The PDK used here is IHP SG13G2 with a modified .lib file: the timing, capacitance and power values were changed, while the .lef, .gds and wire RC files are unchanged. All results below are for the modified .lib, and differ from what the original PDK gives.

File: src/rtl/idct8_core.sv
// Streaming 8-point inverse DCT by direct matrix evaluation: ping-pong coefficient
// banks, eight constant multipliers and a registered adder tree with round/saturate.
module idct8_core #(
  parameter int DATA_WIDTH = 12,
  parameter int COEF_WIDTH = 12,
  parameter int COEF_FRAC  = 11
) (
  input  logic                         clk,
  input  logic                         rst_n,
  input  logic signed [DATA_WIDTH-1:0] in_sample,
  input  logic                         in_valid,
  output logic signed [DATA_WIDTH-1:0] out_sample,
  output logic                         out_valid,
  output logic [2:0]                   out_index,
  output logic                         out_last
);

  localparam int PW  = DATA_WIDTH + COEF_WIDTH;
  localparam int S2W = PW + 2;
  localparam int S3W = PW + 3;
  localparam int RW  = S3W + 1;

  localparam logic signed [RW-1:0] RND     = RW'(2'sd1) <<< (COEF_FRAC - 1);
  localparam logic signed [RW-1:0] SAT_MAX = RW'((64'sd1 <<< (DATA_WIDTH - 1)) - 64'sd1);
  localparam logic signed [RW-1:0] SAT_MIN = RW'(-(64'sd1 <<< (DATA_WIDTH - 1)));

  typedef enum logic {IDLE = 1'b0, RUN = 1'b1} state_t;

  // Orthonormal IDCT constant for output n, coefficient k, scaled by 2^11.
  // The angle (2n+1)k*pi/16 is folded into the first quadrant by its index mod 32.
  function automatic logic signed [COEF_WIDTH-1:0] rom_coef(input logic [2:0] n, input logic [2:0] k);
    logic [4:0] m;
    logic [3:0] r;
    logic       neg;
    logic signed [COEF_WIDTH-1:0] mag;
    m = 5'(({2'b00, n, 1'b1}) * {3'b000, k});
    if (m <= 5'd8) begin
      r = m[3:0];
      neg = 1'b0;
    end else if (m <= 5'd16) begin
      r = 4'(5'd16 - m);
      neg = 1'b1;
    end else if (m <= 5'd24) begin
      r = 4'(m - 5'd16);
      neg = 1'b1;
    end else begin
      r = 4'(6'd32 - {1'b0, m});
      neg = 1'b0;
    end
    case (r)
      4'd0:    mag = COEF_WIDTH'(12'sd1024);
      4'd1:    mag = COEF_WIDTH'(12'sd1004);
      4'd2:    mag = COEF_WIDTH'(12'sd946);
      4'd3:    mag = COEF_WIDTH'(12'sd851);
      4'd4:    mag = COEF_WIDTH'(12'sd724);
      4'd5:    mag = COEF_WIDTH'(12'sd569);
      4'd6:    mag = COEF_WIDTH'(12'sd392);
      4'd7:    mag = COEF_WIDTH'(12'sd200);
      default: mag = COEF_WIDTH'(12'sd0);
    endcase
    if (k == 3'd0) begin
      mag = COEF_WIDTH'(12'sd724);
      neg = 1'b0;
    end
    return neg ? -mag : mag;
  endfunction

  logic [2:0]                   wr_idx_q;
  logic                         wr_bank_q;
  logic                         start_s;
  logic signed [DATA_WIDTH-1:0] bank_q [2][8];

  state_t     state_q;
  logic [2:0] rd_idx_q;
  logic       rd_bank_q;

  logic signed [COEF_WIDTH-1:0] coef_s [8];
  logic signed [PW-1:0]         prod_d [8];
  logic signed [PW-1:0]         prod_q [8];
  logic signed [S2W-1:0]        psum_q [2];
  logic                         v1_q, v2_q, last1_q, last2_q;
  logic [2:0]                   idx1_q, idx2_q;

  logic signed [S3W-1:0]        sum_full_s;
  logic signed [RW-1:0]         rnd_s;
  logic signed [RW-1:0]         shr_s;
  logic signed [DATA_WIDTH-1:0] sat_s;

  logic signed [DATA_WIDTH-1:0] out_sample_q;
  logic                         out_valid_q, out_last_q;
  logic [2:0]                   out_index_q;

  assign start_s = in_valid && (wr_idx_q == 3'd7);

  always_ff @(posedge clk or negedge rst_n) begin
    if (!rst_n) begin
      wr_idx_q  <= 3'd0;
      wr_bank_q <= 1'b0;
    end else if (in_valid) begin
      wr_idx_q <= wr_idx_q + 3'd1;
      if (wr_idx_q == 3'd7) begin
        wr_bank_q <= ~wr_bank_q;
      end
    end
  end

  always_ff @(posedge clk) begin
    if (in_valid) begin
      bank_q[wr_bank_q][wr_idx_q] <= in_sample;
    end
  end

  // A start arriving with rd_idx = 7 chains straight into the next block.
  always_ff @(posedge clk or negedge rst_n) begin
    if (!rst_n) begin
      state_q   <= IDLE;
      rd_idx_q  <= 3'd0;
      rd_bank_q <= 1'b0;
      v1_q      <= 1'b0;
      idx1_q    <= 3'd0;
      last1_q   <= 1'b0;
    end else begin
      case (state_q)
        IDLE: begin
          if (start_s) begin
            state_q   <= RUN;
            rd_idx_q  <= 3'd0;
            rd_bank_q <= wr_bank_q;
          end
        end
        RUN: begin
          if (start_s) begin
            rd_idx_q  <= 3'd0;
            rd_bank_q <= wr_bank_q;
          end else if (rd_idx_q == 3'd7) begin
            state_q  <= IDLE;
            rd_idx_q <= 3'd0;
          end else begin
            rd_idx_q <= rd_idx_q + 3'd1;
          end
        end
        default: begin
          state_q  <= IDLE;
          rd_idx_q <= 3'd0;
        end
      endcase
      v1_q    <= (state_q == RUN);
      idx1_q  <= rd_idx_q;
      last1_q <= (state_q == RUN) && (rd_idx_q == 3'd7);
    end
  end

  always_comb begin
    for (int k = 0; k < 8; k++) begin
      coef_s[k] = rom_coef(rd_idx_q, 3'(k));
      prod_d[k] = PW'(bank_q[rd_bank_q][k]) * PW'(coef_s[k]);
    end
  end

  always_ff @(posedge clk) begin
    prod_q    <= prod_d;
    psum_q[0] <= S2W'(prod_q[0]) + S2W'(prod_q[1]) + S2W'(prod_q[2]) + S2W'(prod_q[3]);
    psum_q[1] <= S2W'(prod_q[4]) + S2W'(prod_q[5]) + S2W'(prod_q[6]) + S2W'(prod_q[7]);
  end

  always_ff @(posedge clk or negedge rst_n) begin
    if (!rst_n) begin
      v2_q    <= 1'b0;
      idx2_q  <= 3'd0;
      last2_q <= 1'b0;
    end else begin
      v2_q    <= v1_q;
      idx2_q  <= idx1_q;
      last2_q <= last1_q;
    end
  end

  always_comb begin
    sum_full_s = S3W'(psum_q[0]) + S3W'(psum_q[1]);
    rnd_s      = RW'(sum_full_s) + RND;
    shr_s      = rnd_s >>> COEF_FRAC;
    if (shr_s > SAT_MAX) begin
      sat_s = DATA_WIDTH'(SAT_MAX);
    end else if (shr_s < SAT_MIN) begin
      sat_s = DATA_WIDTH'(SAT_MIN);
    end else begin
      sat_s = DATA_WIDTH'(shr_s);
    end
  end

  // Sample and index hold their last value between bursts.
  always_ff @(posedge clk or negedge rst_n) begin
    if (!rst_n) begin
      out_sample_q <= '0;
      out_valid_q  <= 1'b0;
      out_index_q  <= 3'd0;
      out_last_q   <= 1'b0;
    end else begin
      out_valid_q <= v2_q;
      out_last_q  <= v2_q && last2_q;
      if (v2_q) begin
        out_sample_q <= sat_s;
        out_index_q  <= idx2_q;
      end
    end
  end

  assign out_sample = out_sample_q;
  assign out_valid  = out_valid_q;
  assign out_index  = out_index_q;
  assign out_last   = out_last_q;

endmodule

File: config.mk
export PLATFORM = ihp-sg13g2
export DESIGN_NAME = idct8_core
export DESIGN_NICKNAME = d
export VERILOG_FILES = /design/src/rtl/idct8_core.sv
export SDC_FILE = /design/constraint.sdc
export NUM_CORES = 2
export LEC_CHECK = 0
export ABC_AREA = 0
export BUFFER_PORTS_ARGS = -buffer_cell sg13g2_buf_4
export CAP_MARGIN = 10
export CORE_ASPECT_RATIO = 0.6
export CORE_MARGIN = 35
export CORE_UTILIZATION = 65
export DETAILED_ROUTE_END_ITERATION = 10
export GPL_TIMING_DRIVEN = 0
export LIB_FILES = /design/modified/sg13g2_stdcell_typ_1p20V_25C.lib
export PLACE_DENSITY = 0.86
export SKIP_CTS_REPAIR_TIMING = 1
export SLEW_MARGIN = 40
export SYNTH_ARGS = -nofsm -noshare
export SYNTH_HDL_FRONTEND = slang
export SYNTH_SLANG_ARGS = --single-unit
File: constraint.sdc
create_clock -name clk -period 5.6 [get_ports clk]
set_input_delay 1.12 -clock clk [delete_from_list [all_inputs] [get_ports clk]]
set_output_delay 1.12 -clock clk [all_outputs]
set_load 0.02 [all_outputs]
File: ihp-sg13g2_excerpts/config.mk
# From ihp-sg13g2/config.mk (excerpt)
# A value set with ?= is a default, which the design's own settings replace.
export DONT_USE_CELLS += \
sg13g2_lgcp_1 \
sg13g2_sighold \
sg13g2_slgcp_1 \
sg13g2_dfrbp_2
export IO_PLACER_V ?= Metal2
export IO_PLACER_H ?= Metal3
export MIN_ROUTING_LAYER    ?= Metal2
export MAX_ROUTING_LAYER    ?= Metal5
File: ihp-sg13g2_excerpts/tech.lef
# From ihp-sg13g2/lef/sg13g2_tech.lef (excerpt)
LAYER Metal1
  TYPE ROUTING ;
  DIRECTION HORIZONTAL ;
  PITCH 0.42 ;
  WIDTH 0.16 ;
END Metal1
LAYER Metal2
  TYPE ROUTING ;
  DIRECTION VERTICAL ;
  PITCH 0.48 ;
  WIDTH 0.20 ;
END Metal2
LAYER Metal3
  TYPE ROUTING ;
  DIRECTION HORIZONTAL ;
  PITCH 0.42 ;
  WIDTH 0.20 ;
END Metal3
LAYER Metal4
  TYPE ROUTING ;
  DIRECTION VERTICAL ;
  PITCH 0.48 ;
  WIDTH 0.20 ;
END Metal4
LAYER Metal5
  TYPE ROUTING ;
  DIRECTION HORIZONTAL ;
  PITCH 0.42 ;
  WIDTH 0.20 ;
END Metal5
# From ihp-sg13g2/lef/sg13g2_stdcell.lef (excerpt)
SITE CoreSite
  CLASS CORE ;
  SIZE 0.48 BY 3.78 ;
END CoreSite
File: ihp-sg13g2_excerpts/setRC.tcl
# From ihp-sg13g2/setRC.tcl (excerpt)
# kohm/um and pF/um, for estimates until the routed wires are extracted.
set_layer_rc -layer Metal2 -resistance 2.53519E-03 -capacitance 1.69121E-04
set_layer_rc -layer Metal3 -resistance 1.54329E-03 -capacitance 1.82832E-04
set_layer_rc -layer Metal4 -resistance 6.31424E-04 -capacitance 1.66454E-04
set_layer_rc -layer Metal5 -resistance 6.84051E-04 -capacitance 8.57431E-05
set_wire_rc -signal -resistance 2.07259E-03 -capacitance 1.73072E-04
set_wire_rc -clock -resistance 2.48603E-03 -capacitance 1.44812E-04
File: ihp-sg13g2_excerpts/modified/cells.lib
/* modified .lib: these are not the original PDK's values */
/* Excerpt of the modified library that the flow read. Cells: for some kinds of gate, the type with
   the most instances after synthesis. Some cells of the worst setup path after layout are included.
   Some of that path's arcs have their delay table, with only the index points near the path's slews
   and loads. Of an arc's conditions, only those that set its delay on the path are kept. The other
   tables are samples, cut to their first index points. Everything else is left out. */
/* /design/modified/sg13g2_stdcell_typ_1p20V_25C.lib (modified) */
library (sg13g2_stdcell_typ_1p20V_25C) {
  delay_model : table_lookup;
  capacitive_load_unit (1,pf);
  leakage_power_unit : "1pW";
  time_unit : "1ns";
  voltage_unit : "1V";
  nom_voltage : 1.2;
  power_lut_template (POWER_7x7ds1) {
    variable_1 : input_transition_time;
    variable_2 : total_output_net_capacitance;
  }
  lu_table_template (TIMING_DELAY_7x7ds1) {
    variable_1 : input_net_transition;
    variable_2 : total_output_net_capacitance;
  }
  power_lut_template (passive_POWER_7x1ds1) {
    variable_1 : input_transition_time;
  }
  cell (sg13g2_a21oi_1) {
    area : 9.072;
    cell_leakage_power : 157.978;
    pin (Y) {
      direction : "output";
      function : "!((A1*A2)+B1)";
      timing () {
        related_pin : "A2";
        timing_sense : negative_unate;
        timing_type : combinational;
        cell_fall (TIMING_DELAY_7x7ds1) {
          index_1 ("0.0186, 0.0966, 0.174");
          index_2 ("0.001, 0.0234");
          values ( \
            "0.0498481, 0.157597", \
            "0.0826787, 0.200165", \
            "0.10426, 0.237032" \
          );
        }
      }
    }
    pin (A1) {
      direction : "input";
      capacitance : 0.00283308;
      rise_capacitance : 0.00280676;
      fall_capacitance : 0.0028594;
    }
    pin (A2) {
      direction : "input";
      capacitance : 0.00286652;
      rise_capacitance : 0.00291007;
      fall_capacitance : 0.00282297;
    }
    pin (B1) {
      direction : "input";
      capacitance : 0.00270559;
      rise_capacitance : 0.00277187;
      fall_capacitance : 0.00263932;
    }
  }
  cell (sg13g2_and2_1) {
    area : 9.072;
    cell_leakage_power : 295.862;
    pin (X) {
      direction : "output";
      function : "(A*B)";
      timing () {
        related_pin : "A";
        timing_sense : positive_unate;
        timing_type : combinational;
        cell_rise (TIMING_DELAY_7x7ds1) {
          index_1 ("0.0186, 0.0966");
          index_2 ("0.001, 0.0234, 0.039");
          values ( \
            "0.0470712, 0.0959082, 0.126937", \
            "0.0699259, 0.119454, 0.150429" \
          );
        }
      }
    }
    pin (A) {
      direction : "input";
      capacitance : 0.00259341;
      rise_capacitance : 0.00259526;
      fall_capacitance : 0.00259155;
    }
    pin (B) {
      direction : "input";
      capacitance : 0.00258684;
      rise_capacitance : 0.00264129;
      fall_capacitance : 0.00253239;
    }
  }
  cell (sg13g2_buf_1) {
    area : 7.2576;
    cell_leakage_power : 215.118;
    pin (X) {
      direction : "output";
      function : "A";
    }
    pin (A) {
      direction : "input";
      capacitance : 0.00230866;
      rise_capacitance : 0.00233858;
      fall_capacitance : 0.00227873;
    }
  }
  cell (sg13g2_buf_2) {
    area : 9.072;
    pin (X) {
      direction : "output";
      function : "A";
      timing () {
        related_pin : "A";
        timing_sense : positive_unate;
        timing_type : combinational;
        cell_fall (TIMING_DELAY_7x7ds1) {
          index_1 ("0.0186, 0.0966, 0.174");
          index_2 ("0.001, 0.0468");
          values ( \
            "0.0372391, 0.0747665", \
            "0.0593705, 0.0976909", \
            "0.073921, 0.113403" \
          );
        }
      }
    }
    pin (A) {
      direction : "input";
      capacitance : 0.00267165;
      rise_capacitance : 0.00271626;
      fall_capacitance : 0.00262703;
    }
  }
  cell (sg13g2_dfrbpq_1) {
    area : 48.9888;
    cell_leakage_power : 1000.61;
    pin (Q) {
      direction : "output";
      function : "IQ";
    }
    pin (CLK) {
      direction : "input";
      capacitance : 0.00185569;
      rise_capacitance : 0.00198946;
      fall_capacitance : 0.00169961;
      internal_power () {
        rise_power (passive_POWER_7x1ds1) {
          index_1 ("0.0186, 0.0966");
          values ( \
            "0.0086165, 0.00831519" \
          );
        }
      }
    }
    pin (D) {
      direction : "input";
      capacitance : 0.000951145;
      rise_capacitance : 0.000944385;
      fall_capacitance : 0.000957912;
    }
    pin (RESET_B) {
      direction : "input";
      capacitance : 0.00340806;
      rise_capacitance : 0.00341472;
      fall_capacitance : 0.00340251;
    }
    ff (IQ,IQN) {
      clear : "RESET_B'";
      clocked_on : "CLK";
      next_state : "D";
    }
  }
  cell (sg13g2_dfrbpq_2) {
    area : 50.8032;
    pin (Q) {
      direction : "output";
      function : "IQ";
      timing () {
        related_pin : "CLK";
        timing_sense : non_unate;
        timing_type : rising_edge;
        cell_fall (TIMING_DELAY_7x7ds1) {
          index_1 ("0.0186, 0.0966");
          index_2 ("0.001, 0.0468");
          values ( \
            "0.170132, 0.233752", \
            "0.20846, 0.272007" \
          );
        }
      }
    }
    pin (CLK) {
      direction : "input";
      capacitance : 0.00186197;
      rise_capacitance : 0.00199598;
      fall_capacitance : 0.00170563;
    }
    pin (D) {
      direction : "input";
      capacitance : 0.000953598;
      rise_capacitance : 0.000946931;
      fall_capacitance : 0.000960271;
    }
    pin (RESET_B) {
      direction : "input";
      capacitance : 0.00343758;
      rise_capacitance : 0.00344452;
      fall_capacitance : 0.0034318;
    }
    ff (IQ,IQN) {
      clear : "RESET_B'";
      clocked_on : "CLK";
      next_state : "D";
    }
  }
  cell (sg13g2_inv_1) {
    area : 5.4432;
    cell_leakage_power : 93.2447;
    pin (Y) {
      direction : "output";
      function : "!(A)";
      timing () {
        related_pin : "A";
        timing_sense : negative_unate;
        timing_type : combinational;
        cell_rise (TIMING_DELAY_7x7ds1) {
          index_1 ("0.0186, 0.0966, 0.174");
          index_2 ("0.001, 0.0234");
          values ( \
            "0.0183026, 0.0755582", \
            "0.0354517, 0.113367", \
            "0.0440188, 0.143317" \
          );
        }
      }
    }
    pin (A) {
      direction : "input";
      capacitance : 0.00263805;
      rise_capacitance : 0.00268566;
      fall_capacitance : 0.00259045;
    }
  }
  cell (sg13g2_mux2_1) {
    area : 18.144;
    cell_leakage_power : 421.24;
    pin (X) {
      direction : "output";
      function : "(!S*A0)+(S*A1)";
      timing () {
        related_pin : "A0";
        timing_sense : positive_unate;
        timing_type : combinational;
        cell_rise (TIMING_DELAY_7x7ds1) {
          index_1 ("0.0186, 0.0966, 0.174");
          index_2 ("0.001, 0.0234");
          values ( \
            "0.0769849, 0.1458", \
            "0.111591, 0.18073", \
            "0.13514, 0.20515" \
          );
        }
      }
    }
    pin (A0) {
      direction : "input";
      capacitance : 0.00269713;
      rise_capacitance : 0.00273832;
      fall_capacitance : 0.00265594;
    }
    pin (A1) {
      direction : "input";
      capacitance : 0.00279807;
      rise_capacitance : 0.00283909;
      fall_capacitance : 0.00275705;
    }
    pin (S) {
      direction : "input";
      capacitance : 0.0048988;
      rise_capacitance : 0.00494369;
      fall_capacitance : 0.00485391;
    }
  }
  cell (sg13g2_nand2_1) {
    area : 7.2576;
    cell_leakage_power : 109.682;
    pin (Y) {
      direction : "output";
      function : "!(A*B)";
      timing () {
        related_pin : "B";
        timing_sense : negative_unate;
        timing_type : combinational;
        cell_fall (TIMING_DELAY_7x7ds1) {
          index_1 ("0.0186, 0.0966, 0.174");
          index_2 ("0.001, 0.0234, 0.039");
          values ( \
            "0.0301524, 0.110231, 0.164999", \
            "0.0513372, 0.141952, 0.197394", \
            "0.0636152, 0.168869, 0.227042" \
          );
        }
      }
    }
    pin (A) {
      direction : "input";
      capacitance : 0.00236646;
      rise_capacitance : 0.00240066;
      fall_capacitance : 0.00233226;
    }
    pin (B) {
      direction : "input";
      capacitance : 0.00244206;
      rise_capacitance : 0.00253874;
      fall_capacitance : 0.00234536;
    }
  }
  cell (sg13g2_nor2_1) {
    area : 7.2576;
    cell_leakage_power : 111.117;
    pin (Y) {
      direction : "output";
      function : "!(A+B)";
      timing () {
        related_pin : "A";
        timing_sense : negative_unate;
        timing_type : combinational;
        cell_rise (TIMING_DELAY_7x7ds1) {
          index_1 ("0.0186, 0.0966");
          index_2 ("0.001, 0.0234, 0.039");
          values ( \
            "0.0339778, 0.140063, 0.212784", \
            "0.0531446, 0.165272, 0.238238" \
          );
        }
      }
    }
    pin (A) {
      direction : "input";
      capacitance : 0.00228051;
      rise_capacitance : 0.00225914;
      fall_capacitance : 0.00230189;
    }
    pin (B) {
      direction : "input";
      capacitance : 0.00218929;
      rise_capacitance : 0.00224458;
      fall_capacitance : 0.00213401;
    }
  }
  cell (sg13g2_o21ai_1) {
    area : 9.072;
    cell_leakage_power : 188.694;
    pin (Y) {
      direction : "output";
      function : "!((A1+A2)*B1)";
      timing () {
        related_pin : "B1";
        timing_sense : negative_unate;
        timing_type : combinational;
        when : "(!A1 * A2)";
        cell_rise (TIMING_DELAY_7x7ds1) {
          index_1 ("0.0186, 0.0966");
          index_2 ("0.001, 0.0234, 0.039");
          values ( \
            "0.0262113, 0.103863, 0.156151", \
            "0.049992, 0.147256, 0.200681" \
          );
        }
      }
      internal_power () {
        related_pin : "B1";
        rise_power (POWER_7x7ds1) {
          index_1 ("0.0186, 0.0966");
          index_2 ("0.001, 0.0234, 0.039");
          values ( \
            "0.00141543, 0.00184466, 0.00183829", \
            "0.00128725, 0.0016474, 0.00167997" \
          );
        }
      }
    }
    pin (A1) {
      direction : "input";
      capacitance : 0.00340527;
      rise_capacitance : 0.00349882;
      fall_capacitance : 0.00331171;
    }
    pin (A2) {
      direction : "input";
      capacitance : 0.00337401;
      rise_capacitance : 0.00356282;
      fall_capacitance : 0.0031852;
    }
    pin (B1) {
      direction : "input";
      capacitance : 0.00324173;
      rise_capacitance : 0.00333262;
      fall_capacitance : 0.00315084;
    }
  }
  cell (sg13g2_or2_1) {
    area : 9.072;
    cell_leakage_power : 198.768;
    pin (X) {
      direction : "output";
      function : "(A+B)";
      timing () {
        related_pin : "B";
        timing_sense : positive_unate;
        timing_type : combinational;
        cell_rise (TIMING_DELAY_7x7ds1) {
          index_1 ("0.0186, 0.0966");
          index_2 ("0.001, 0.0234, 0.039");
          values ( \
            "0.0527126, 0.118994, 0.162752", \
            "0.0872282, 0.154214, 0.198121" \
          );
        }
      }
    }
    pin (A) {
      direction : "input";
      capacitance : 0.00182687;
      rise_capacitance : 0.00181988;
      fall_capacitance : 0.00183386;
    }
    pin (B) {
      direction : "input";
      capacitance : 0.00169987;
      rise_capacitance : 0.00173823;
      fall_capacitance : 0.0016615;
    }
  }
  cell (sg13g2_tiehi) {
    area : 7.2576;
    cell_leakage_power : 82.4539;
    pin (L_HI) {
      direction : "output";
      function : "1";
    }
  }
  cell (sg13g2_xnor2_1) {
    area : 14.5152;
    cell_leakage_power : 467.441;
    pin (Y) {
      direction : "output";
      function : "!(A^B)";
      timing () {
        related_pin : "B";
        timing_sense : non_unate;
        timing_type : combinational;
        cell_rise (TIMING_DELAY_7x7ds1) {
          index_1 ("0.0966, 0.174");
          index_2 ("0.001, 0.0234, 0.039");
          values ( \
            "0.0467722, 0.134058, 0.190052", \
            "0.057776, 0.155308, 0.211903" \
          );
        }
      }
      internal_power () {
        related_pin : "B";
        rise_power (POWER_7x7ds1) {
          index_1 ("0.0186, 0.0966, 0.174");
          index_2 ("0.001, 0.0234, 0.039");
          values ( \
            "0.00914786, 0.00910984, 0.0089023", \
            "0.00876009, 0.00894139, 0.00889733", \
            "0.00876651, 0.00895742, 0.00889418" \
          );
        }
      }
    }
    pin (A) {
      direction : "input";
      capacitance : 0.00477852;
      rise_capacitance : 0.00480673;
      fall_capacitance : 0.00475031;
    }
    pin (B) {
      direction : "input";
      capacitance : 0.00432506;
      rise_capacitance : 0.00434317;
      fall_capacitance : 0.00430696;
    }
  }
}
(results with the modified .lib)
Word level (Yosys, flattened, before mapping):

Memories as Yosys holds them, arrays and structs flattened.
Index checks and enable logic that the tools add are counted.

* bits in registers: 225
* memory bits (writable): 244
* bits in read-only memories: 616
* logic and storage cells: 189
* memories kept: 9

Memory list
* bank_q: depth 2, bits a word 96, read ports 1, clocked after Yosys merged registers in 0, wr ports 1, line 71 `logic signed [DATA_WIDTH-1:0] bank_q [2][8];`
* (name not given): depth 8, bits a word 11, read ports 1, clocked after Yosys merged registers in 0, wr ports 0, line 50 `case (r)`
* (name not given): depth 8, bits a word 11, read ports 1, clocked after Yosys merged registers in 0, wr ports 0, line 50
* (name not given): depth 8, bits a word 11, read ports 1, clocked after Yosys merged registers in 0, wr ports 0, line 50
* (name not given): depth 8, bits a word 11, read ports 1, clocked after Yosys merged registers in 0, wr ports 0, line 50
* (name not given): depth 8, bits a word 11, read ports 1, clocked after Yosys merged registers in 0, wr ports 0, line 50
* 3 more memories

* $add $sub $neg: 38
* multipliers: 12
* $lt $le $gt $ge: 25
* equality and inequality tests: 3
* mux-type cells: 71
* bitwise gates (word level): 3
* reduce and logical (&&, ||, !) cells: 5

Operators with widths (count)
* $mux W12: 17
* $mul A12 B12 Y24: 7
* $mux W96: 1
* $mux W4: 21
* $neg A12 Y12: 7
* $le A5 B5 Y1 const B: 12
* $sub A1 B4 Y4 const A: 14
* $add A25 B24 Y26: 2
* $add A26 B24 Y26: 2
* $demux W12 S3: 1
* $le A5 B4 Y1 const B: 6
* $add A27 B12 Y28 const B: 1
* $sub A4 B1 Y4 const B: 7
* $add A26 B26 Y27: 1
* $mux W1: 26
* $add A23 B24 Y25: 1
* $add A24 B24 Y25: 1
* $mul A12 B9 Y21 const B: 1
* $gt A17 B12 Y1 const B: 1
* $lt A17 B12 Y1 const B: 1
* $le A4 B5 Y1 const B: 2
* $mul A4 B3 Y5 const B: 2
* $mux W3: 3
* $add A3 B1 Y3 const B: 2
* other kinds (13): 18

Logic depth before layout (Yosys ltp):

An unclocked memory read counts as a cell.

* depth in word-level cells: 10
* mapped depth: 42
* mapped depth without buffers: 24

Worst setup path after synthesis:

Ideal clock, no wire load.

* path kind: register to register
* start: reg rd_bank_q
* end: reg prod_q[119] (netlist bit)
* setup time: 0.124 ns
* arrival time: 3.193 ns
* setup slack: 2.283 ns
* stages on the path, launching flop included: 37
* path buffers: 14
* period minus slack after synthesis: 3.317 ns
* cells stage by stage: dfrbpq_1 > buf_16 > mux2_1 > buf_4 > or2_1 > buf_2 > a21o_1 > a22oi_1 > buf_1 > or3_1 > buf_1 > a21oi_2 > or3_1 > buf_1 > and3_1 > buf_1 > or3_1 > buf_2 > a22oi_1 > buf_2 > a21oi_1 > a221oi_1 > buf_2 > a221oi_1 > a221oi_1 > buf_2 > a21oi_2 > o21ai_1 > buf_2 > a22oi_1 > o21ai_1 > a22oi_1 > buf_4 > or3_1 > buf_4 > a221oi_1 > nor4_1

* longest elaborated chain between the ends: 2

Ends and longest elaborated chain
* start: declaration: line 75 `logic rd_bank_q;`
* start signal: assignment: line 128 `rd_bank_q <= wr_bank_q;`
* start signal: assignment: line 134 `rd_bank_q <= wr_bank_q;`
* $mem_v2 Z2 W96
* $mul A12 B12 Y24: line 156 `prod_d[k] = PW'(bank_q[rd_bank_q][k]) * PW'(coef_s[k]);`
* end signal: assignment: line 161 `prod_q <= prod_d;`
* end: declaration: line 79 `logic signed [PW-1:0] prod_q [8];`

No other way between the ends.
A chain may end at the register's enable or synchronous reset.

Worst setup path after layout:

* start: reg rd_idx_q[1]
* end: reg prod_q[70] (netlist bit)

* longest elaborated chain between the ends: 10
* elaborated cells between the ends (all ways): 18
* those cells by class: 4 x add/sub; 2 x mul; 3 x order compare; 8 x mux; 1 x memory

Ends and longest elaborated chain
* start: declaration: line 74 `logic [2:0] rd_idx_q;`
* start signal: assignment: line 139 `rd_idx_q <= rd_idx_q + 3'd1;`
* $mul A4 B3 Y5 (*): line 36 `m = 5'(({2'b00, n, 1'b1}) * {3'b000, k});`
* $sub A1 B4 Y4 (tied with other cells): line 41, 47
* $mux W4: line 43 `end else if (m <= 5'd24) begin`
* $mux W4: line 40 `end else if (m <= 5'd16) begin`
* $mux W4: line 37 `if (m <= 5'd8) begin`
* $mem_v2 Z8 W11
* $mux W12: line 50
* $neg A12 Y12: line 65 `return neg ? -mag : mag;`
* $mux W12 (*): line 65
* $mul A12 B12 Y24 (*): line 156

Mark *: on every way between the ends. The rest lies on a longest branch, timed or not.

Use of the excerpt's cells after synthesis:

Instances and area
* o21ai_1: count 1376, total area 12483.1 µm²
* buf_1: count 1289, total area 9355.0 µm²
* nor2_1: count 1187, total area 8614.8 µm²
* nand2_1: count 1104, total area 8012.4 µm²
* xnor2_1: count 1078, total area 15647.4 µm²
* a21oi_1: count 910, total area 8255.5 µm²
* dfrbpq_1: count 450, total area 22045.0 µm²
* mux2_1: count 353, total area 6404.8 µm²
* and2_1: count 321, total area 2912.1 µm²
* buf_2: count 285, total area 2585.5 µm²
* inv_1: count 203, total area 1105.0 µm²
* or2_1: count 155, total area 1406.2 µm²
* tiehi: count 1, total area 7.3 µm²
* other types (28): count 3097, total area 37252.8 µm²
* all cells: count 11809, total area 136086.8 µm²

Cell delays on the worst setup path of the routed design:

Loads are pin plus wire capacitance. Wire resistance can move a delay away from a plain table lookup.

* path kind: register to register
* launch clock arrival: 0.3197 ns

Arcs
* dfrbpq_2: arc CLK->Q, transitions rise->fall, wire delay to the input 0.0000 ns, input slew 0.0154 ns, fanout 2, output load 0.0265 pF, arc delay 0.2017 ns, output arrival 0.5214 ns
* buf_2: arc A->X, transitions fall->fall, wire delay to the input 0.0030 ns, input slew 0.0553 ns, fanout 3, output load 0.0289 pF, arc delay 0.0699 ns, output arrival 0.5943 ns
* inv_1: arc A->Y, transitions fall->rise, wire delay to the input 0.0013 ns, input slew 0.0350 ns, fanout 1, output load 0.0047 pF, arc delay 0.0320 ns, output arrival 0.6276 ns
* buf_4: arc A->X, transitions rise->rise, wire delay to the input 0.0002 ns, input slew 0.0261 ns, fanout 3, output load 0.0269 pF, arc delay 0.0574 ns, output arrival 0.6852 ns
* buf_2: arc A->X, transitions rise->rise, wire delay to the input 0.0001 ns, input slew 0.0259 ns, fanout 8, output load 0.0657 pF, arc delay 0.0911 ns, output arrival 0.7764 ns
* buf_4: arc A->X, transitions rise->rise, wire delay to the input 0.0016 ns, input slew 0.0859 ns, fanout 3, output load 0.0818 pF, arc delay 0.0926 ns, output arrival 0.8707 ns
* buf_2: arc A->X, transitions rise->rise, wire delay to the input 0.0042 ns, input slew 0.0621 ns, fanout 8, output load 0.0907 pF, arc delay 0.1151 ns, output arrival 0.9900 ns
* buf_4: arc A->X, transitions rise->rise, wire delay to the input 0.0201 ns, input slew 0.1225 ns, fanout 3, output load 0.0305 pF, arc delay 0.0887 ns, output arrival 1.0988 ns
* buf_2: arc A->X, transitions rise->rise, wire delay to the input 0.0021 ns, input slew 0.0304 ns, fanout 8, output load 0.0631 pF, arc delay 0.0864 ns, output arrival 1.1873 ns
* buf_4: arc A->X, transitions rise->rise, wire delay to the input 0.0071 ns, input slew 0.0838 ns, fanout 3, output load 0.0403 pF, arc delay 0.0824 ns, output arrival 1.2768 ns
* buf_2: arc A->X, transitions rise->rise, wire delay to the input 0.0012 ns, input slew 0.0350 ns, fanout 8, output load 0.0869 pF, arc delay 0.1034 ns, output arrival 1.3814 ns
* buf_4: arc A->X, transitions rise->rise, wire delay to the input 0.0098 ns, input slew 0.1132 ns, fanout 3, output load 0.0578 pF, arc delay 0.0958 ns, output arrival 1.4870 ns
* [... 29 more ...]
* nand2_1: arc A->Y, transitions rise->fall, wire delay to the input 0.0118 ns, input slew 0.1184 ns, fanout 1, output load 0.0054 pF, arc delay 0.0688 ns, output arrival 5.2299 ns
* o21ai_1: arc B1->Y, transitions fall->rise, wire delay to the input 0.0004 ns, input slew 0.0500 ns, fanout 1, output load 0.0029 pF, arc delay 0.0431 ns, output arrival 5.2734 ns
* nand2_1: arc B->Y, transitions rise->fall, wire delay to the input 0.0001 ns, input slew 0.0892 ns, fanout 1, output load 0.0040 pF, arc delay 0.0612 ns, output arrival 5.3347 ns
* a221oi_1: arc B2->Y, transitions fall->rise, wire delay to the input 0.0003 ns, input slew 0.0605 ns, fanout 1, output load 0.0056 pF, arc delay 0.1867 ns, output arrival 5.5216 ns
* xnor2_1: arc B->Y, transitions rise->rise, wire delay to the input 0.0004 ns, input slew 0.1564 ns, fanout 1, output load 0.0112 pF, arc delay 0.0984 ns, output arrival 5.6204 ns
* xor2_1: arc B->X, transitions rise->rise, wire delay to the input 0.0008 ns, input slew 0.0835 ns, fanout 2, output load 0.0142 pF, arc delay 0.1097 ns, output arrival 5.7309 ns
* xnor2_1: arc B->Y, transitions rise->fall, wire delay to the input 0.0011 ns, input slew 0.0882 ns, fanout 1, output load 0.0029 pF, arc delay 0.0455 ns, output arrival 5.7775 ns
* nand2b_1: arc B->Y, transitions fall->rise, wire delay to the input 0.0002 ns, input slew 0.0321 ns, fanout 2, output load 0.0075 pF, arc delay 0.0431 ns, output arrival 5.8209 ns
* or2_1: arc B->X, transitions rise->rise, wire delay to the input 0.0004 ns, input slew 0.0392 ns, fanout 1, output load 0.0034 pF, arc delay 0.0688 ns, output arrival 5.8901 ns
* buf_1: arc A->X, transitions rise->rise, wire delay to the input 0.0002 ns, input slew 0.0249 ns, fanout 2, output load 0.0069 pF, arc delay 0.0423 ns, output arrival 5.9326 ns
* a21oi_1: arc A2->Y, transitions rise->fall, wire delay to the input 0.0002 ns, input slew 0.0226 ns, fanout 1, output load 0.0043 pF, arc delay 0.0672 ns, output arrival 6.0000 ns
* a221oi_1: arc B2->Y, transitions fall->rise, wire delay to the input 0.0003 ns, input slew 0.0675 ns, fanout 1, output load 0.0254 pF, arc delay 0.3897 ns, output arrival 6.3900 ns

* arrival time: 6.3948 ns
* required time: 5.6937 ns
* setup slack: -0.7012 ns

(results with the modified .lib)
==> flow_summary.yaml <==
synthesis:
  synth-seq-cells: 450
  netlist_area_sq_um: 136000
  synthFlopType: "dfrbpq_1"
  ys_seq_area_share_pct: 16.2
  ys_types: 41
  synth_most_common_cell: "o21ai_1"
  syn_avg_cell_area_sq_um: 11.5
  ys_top_cells_by_count: "o21ai_1 (1376), buf_1 (1289), nor2_1 (1187), nand2_1 (1104), xnor2_1 (1078)"
  syn-instance-count: 11800
  yosysWarnings: 1
  yosysTopAreaCellShare_pct: 16.2
  synth_area_leader_cell: "dfrbpq_1"
  synthTopCellsByArea: "dfrbpq_1 (16%), xnor2_1 (11%), o21ai_1 (9.2%)"
critical_path:
  cp_slowest_cell: "a221oi_1"
  critPathKind: "flop to flop"
  end_kind: "flop"
  cp_top_family: "buffers and inverters"
  critPathArrivalTime_ps: 6390
  worstSetupStartpointType: "flop"
  crit_top_cell: "buf_2"
  r2r_slack_ps: -700
  worst-path-buf-inv: 41
  required_ps: 5690
  critPathMaxStageDelay_ps: 390
  cp_max_fo: 8
placed_design:
  dp_hpwl_mm: 484
  portBuffers: 18
  post-place-cells: 13000
  place.gp.congestion: 0.882
route:
  drc_errors: 211
  routed_wl_mm: 581
  drt_pass1_iterations: 11
  vias: 103000
  ant_nets: 0
  wl_per_cell_microns: 44.3
  drt-initial-drc-count: 15400
  vias_per_cell: 7.86
grt:
  grt_usage_pct: 25.3
  grt_pass1_wl_mm: 782
  grt_pass1_vias: 93100
  grt_overflow: 0
  grt_max_degree: 17
  antenna_found_initial: 7
run:
  maxCapViolCount: 0
floorplan:
  die-area_sq_um: 280000
  core_sq_um: 208000
  taps: 0
  start_util_pct: 65.6
  ioPinCount: 32
  die_w_microns: 661
  num_rows: 93
  die_h_microns: 424
clocking:
  clk_path_buf_depth: 3
  path_clk_slew_ps: 20
  clk_latency_ps: 350
  tritoncts: "built"
  clock-sinks: 450
  cts-root-buf: "buf_16"
  h-tree-depth: 4
  cts_buffers: 74
timing:
  tightest_slew_ps: 905
  slew-limit-headroom_pct: 63.9
  fin_crit_ps: 6300
  rsz0062_at_grt: "yes"
  period_share_pct: 113
  finalMaxSlewViolations: 0
  final.setup.tns_ps: -11180
  finalSetupViolCount: 35
  finClkSkew_ps: 62.1
  layout_setup_ws_ps: -701
  fmax_mhz: 159
  fanout_violations: 1
  final_hold_viol_count: 0
final_layout:
  final_cells: 13100
  syn2layout_area_growth_pct: 10.0
  fin_util_pct: 72.1
  drive_gt1_share_pct: 6.82
  fillCellCount: 10200
  fin_nets: 13100
run_status:
  violations: "design-rule violations, max-fanout violations, negative setup slack"
  status: "finished, violations left"
worst_hold_path:
  hold_path_class: "flop to flop"
## flip-flops by register name, indices dropped and copies added, names as in the netlist, 3 cells and up
signal / flops
bank_q: 192
idx1_q: 3
idx2_q: 3
out_index: 3
out_sample: 12
prod_q: 170
psum_q: 52
rd_idx_q: 3
wr_idx_q: 3
## worst paths after layout
kind | startpoint | endpoint | cells after the start
min reg2reg | last1_q | last2_q | 0
min | last1_q | last2_q | 0
min in group asynchronous | rst_n | last1_q | 2
max | rd_idx_q[1] | prod_q[70] | 52
max in group asynchronous | rst_n | out_sample[2] | 4
max reg2reg | rd_idx_q[1] | prod_q[70] | 52
## layout by cell type (no fill, tap or decap), drive strengths merged, types with 285 or more instances in the layout
master / n
buf: 2695
o21ai: 1376
nor2: 1194
nand2: 1107
xnor2: 1078
a21oi: 940
dfrbpq: 450
tiehi: 414
xor2: 402
nand3: 401
a22oi: 395
mux2: 353
and2: 321
a21o: 285
## worst register-to-register path: cells and delay by family, from the launching register on
| kind | cells | stage delay (ps) |
|---|---|---|
| buf+inv | 41 | 4650 |
| compound gates | 4 | 690 |
| xor+xnor | 3 | 260 |
| simple gates | 4 | 250 |
| flops | 1 | 200 |
## logic make-up (layout without fill, tap and decap cells)
logic type	count (synthesis)	count (layout)	share of synthesized area, %
buffers and inverters	2021	2902	12.7
other	1	432	0.00533
AND/OR/NAND/NOR	4237	4237	26.1
flip-flops	450	450	16.2
AO/OA/AOI/OAI	3252	3252	24.1
multiplexers	368	368	5.13
XOR/XNOR	1480	1480	15.8
## area by class of cell
type                       instances  area [sq um]  area share (%)
clock inverter                     1          10.9         0.00727
antenna                           18          98.0          0.0654
clock buffer                      81          3670            2.45
buffer                          1815         16100            10.8
inverter                         206          1130           0.753
timing repair buffer             799          6660            4.45
sequential                       450         22100            14.7
tie                              414          3000            2.01
multi-input combinational       9337         96900            64.7
## routing by layer
| layer | up-vias | GRT usage [%] | wire length [microns] |
|---|---|---|---|
| Metal1 | 42100 | - | - |
| Metal2 | 42400 | 39.0 | 158000 |
| Metal3 | 12300 | 40.0 | 228000 |
| Metal4 | 6395 | 6.67 | 87100 |
| Metal5 | - | 14.5 | 108000 |
## stage by stage
stage          cell area (sq um)  setup slack (ps)  hold slack (ps)
4_1_cts                   148000             -3780              190
5_1_grt                   150000              -225              193
3_5_place_dp              145000             -3700              186
3_3_place_gp              139000               567              187
2_1_floorplan             139000              2280              186
6_report                  150000              -701              190
Power is not shown: default switching activity piles up to over one toggle a cycle in this logic, so the estimate is an artifact.
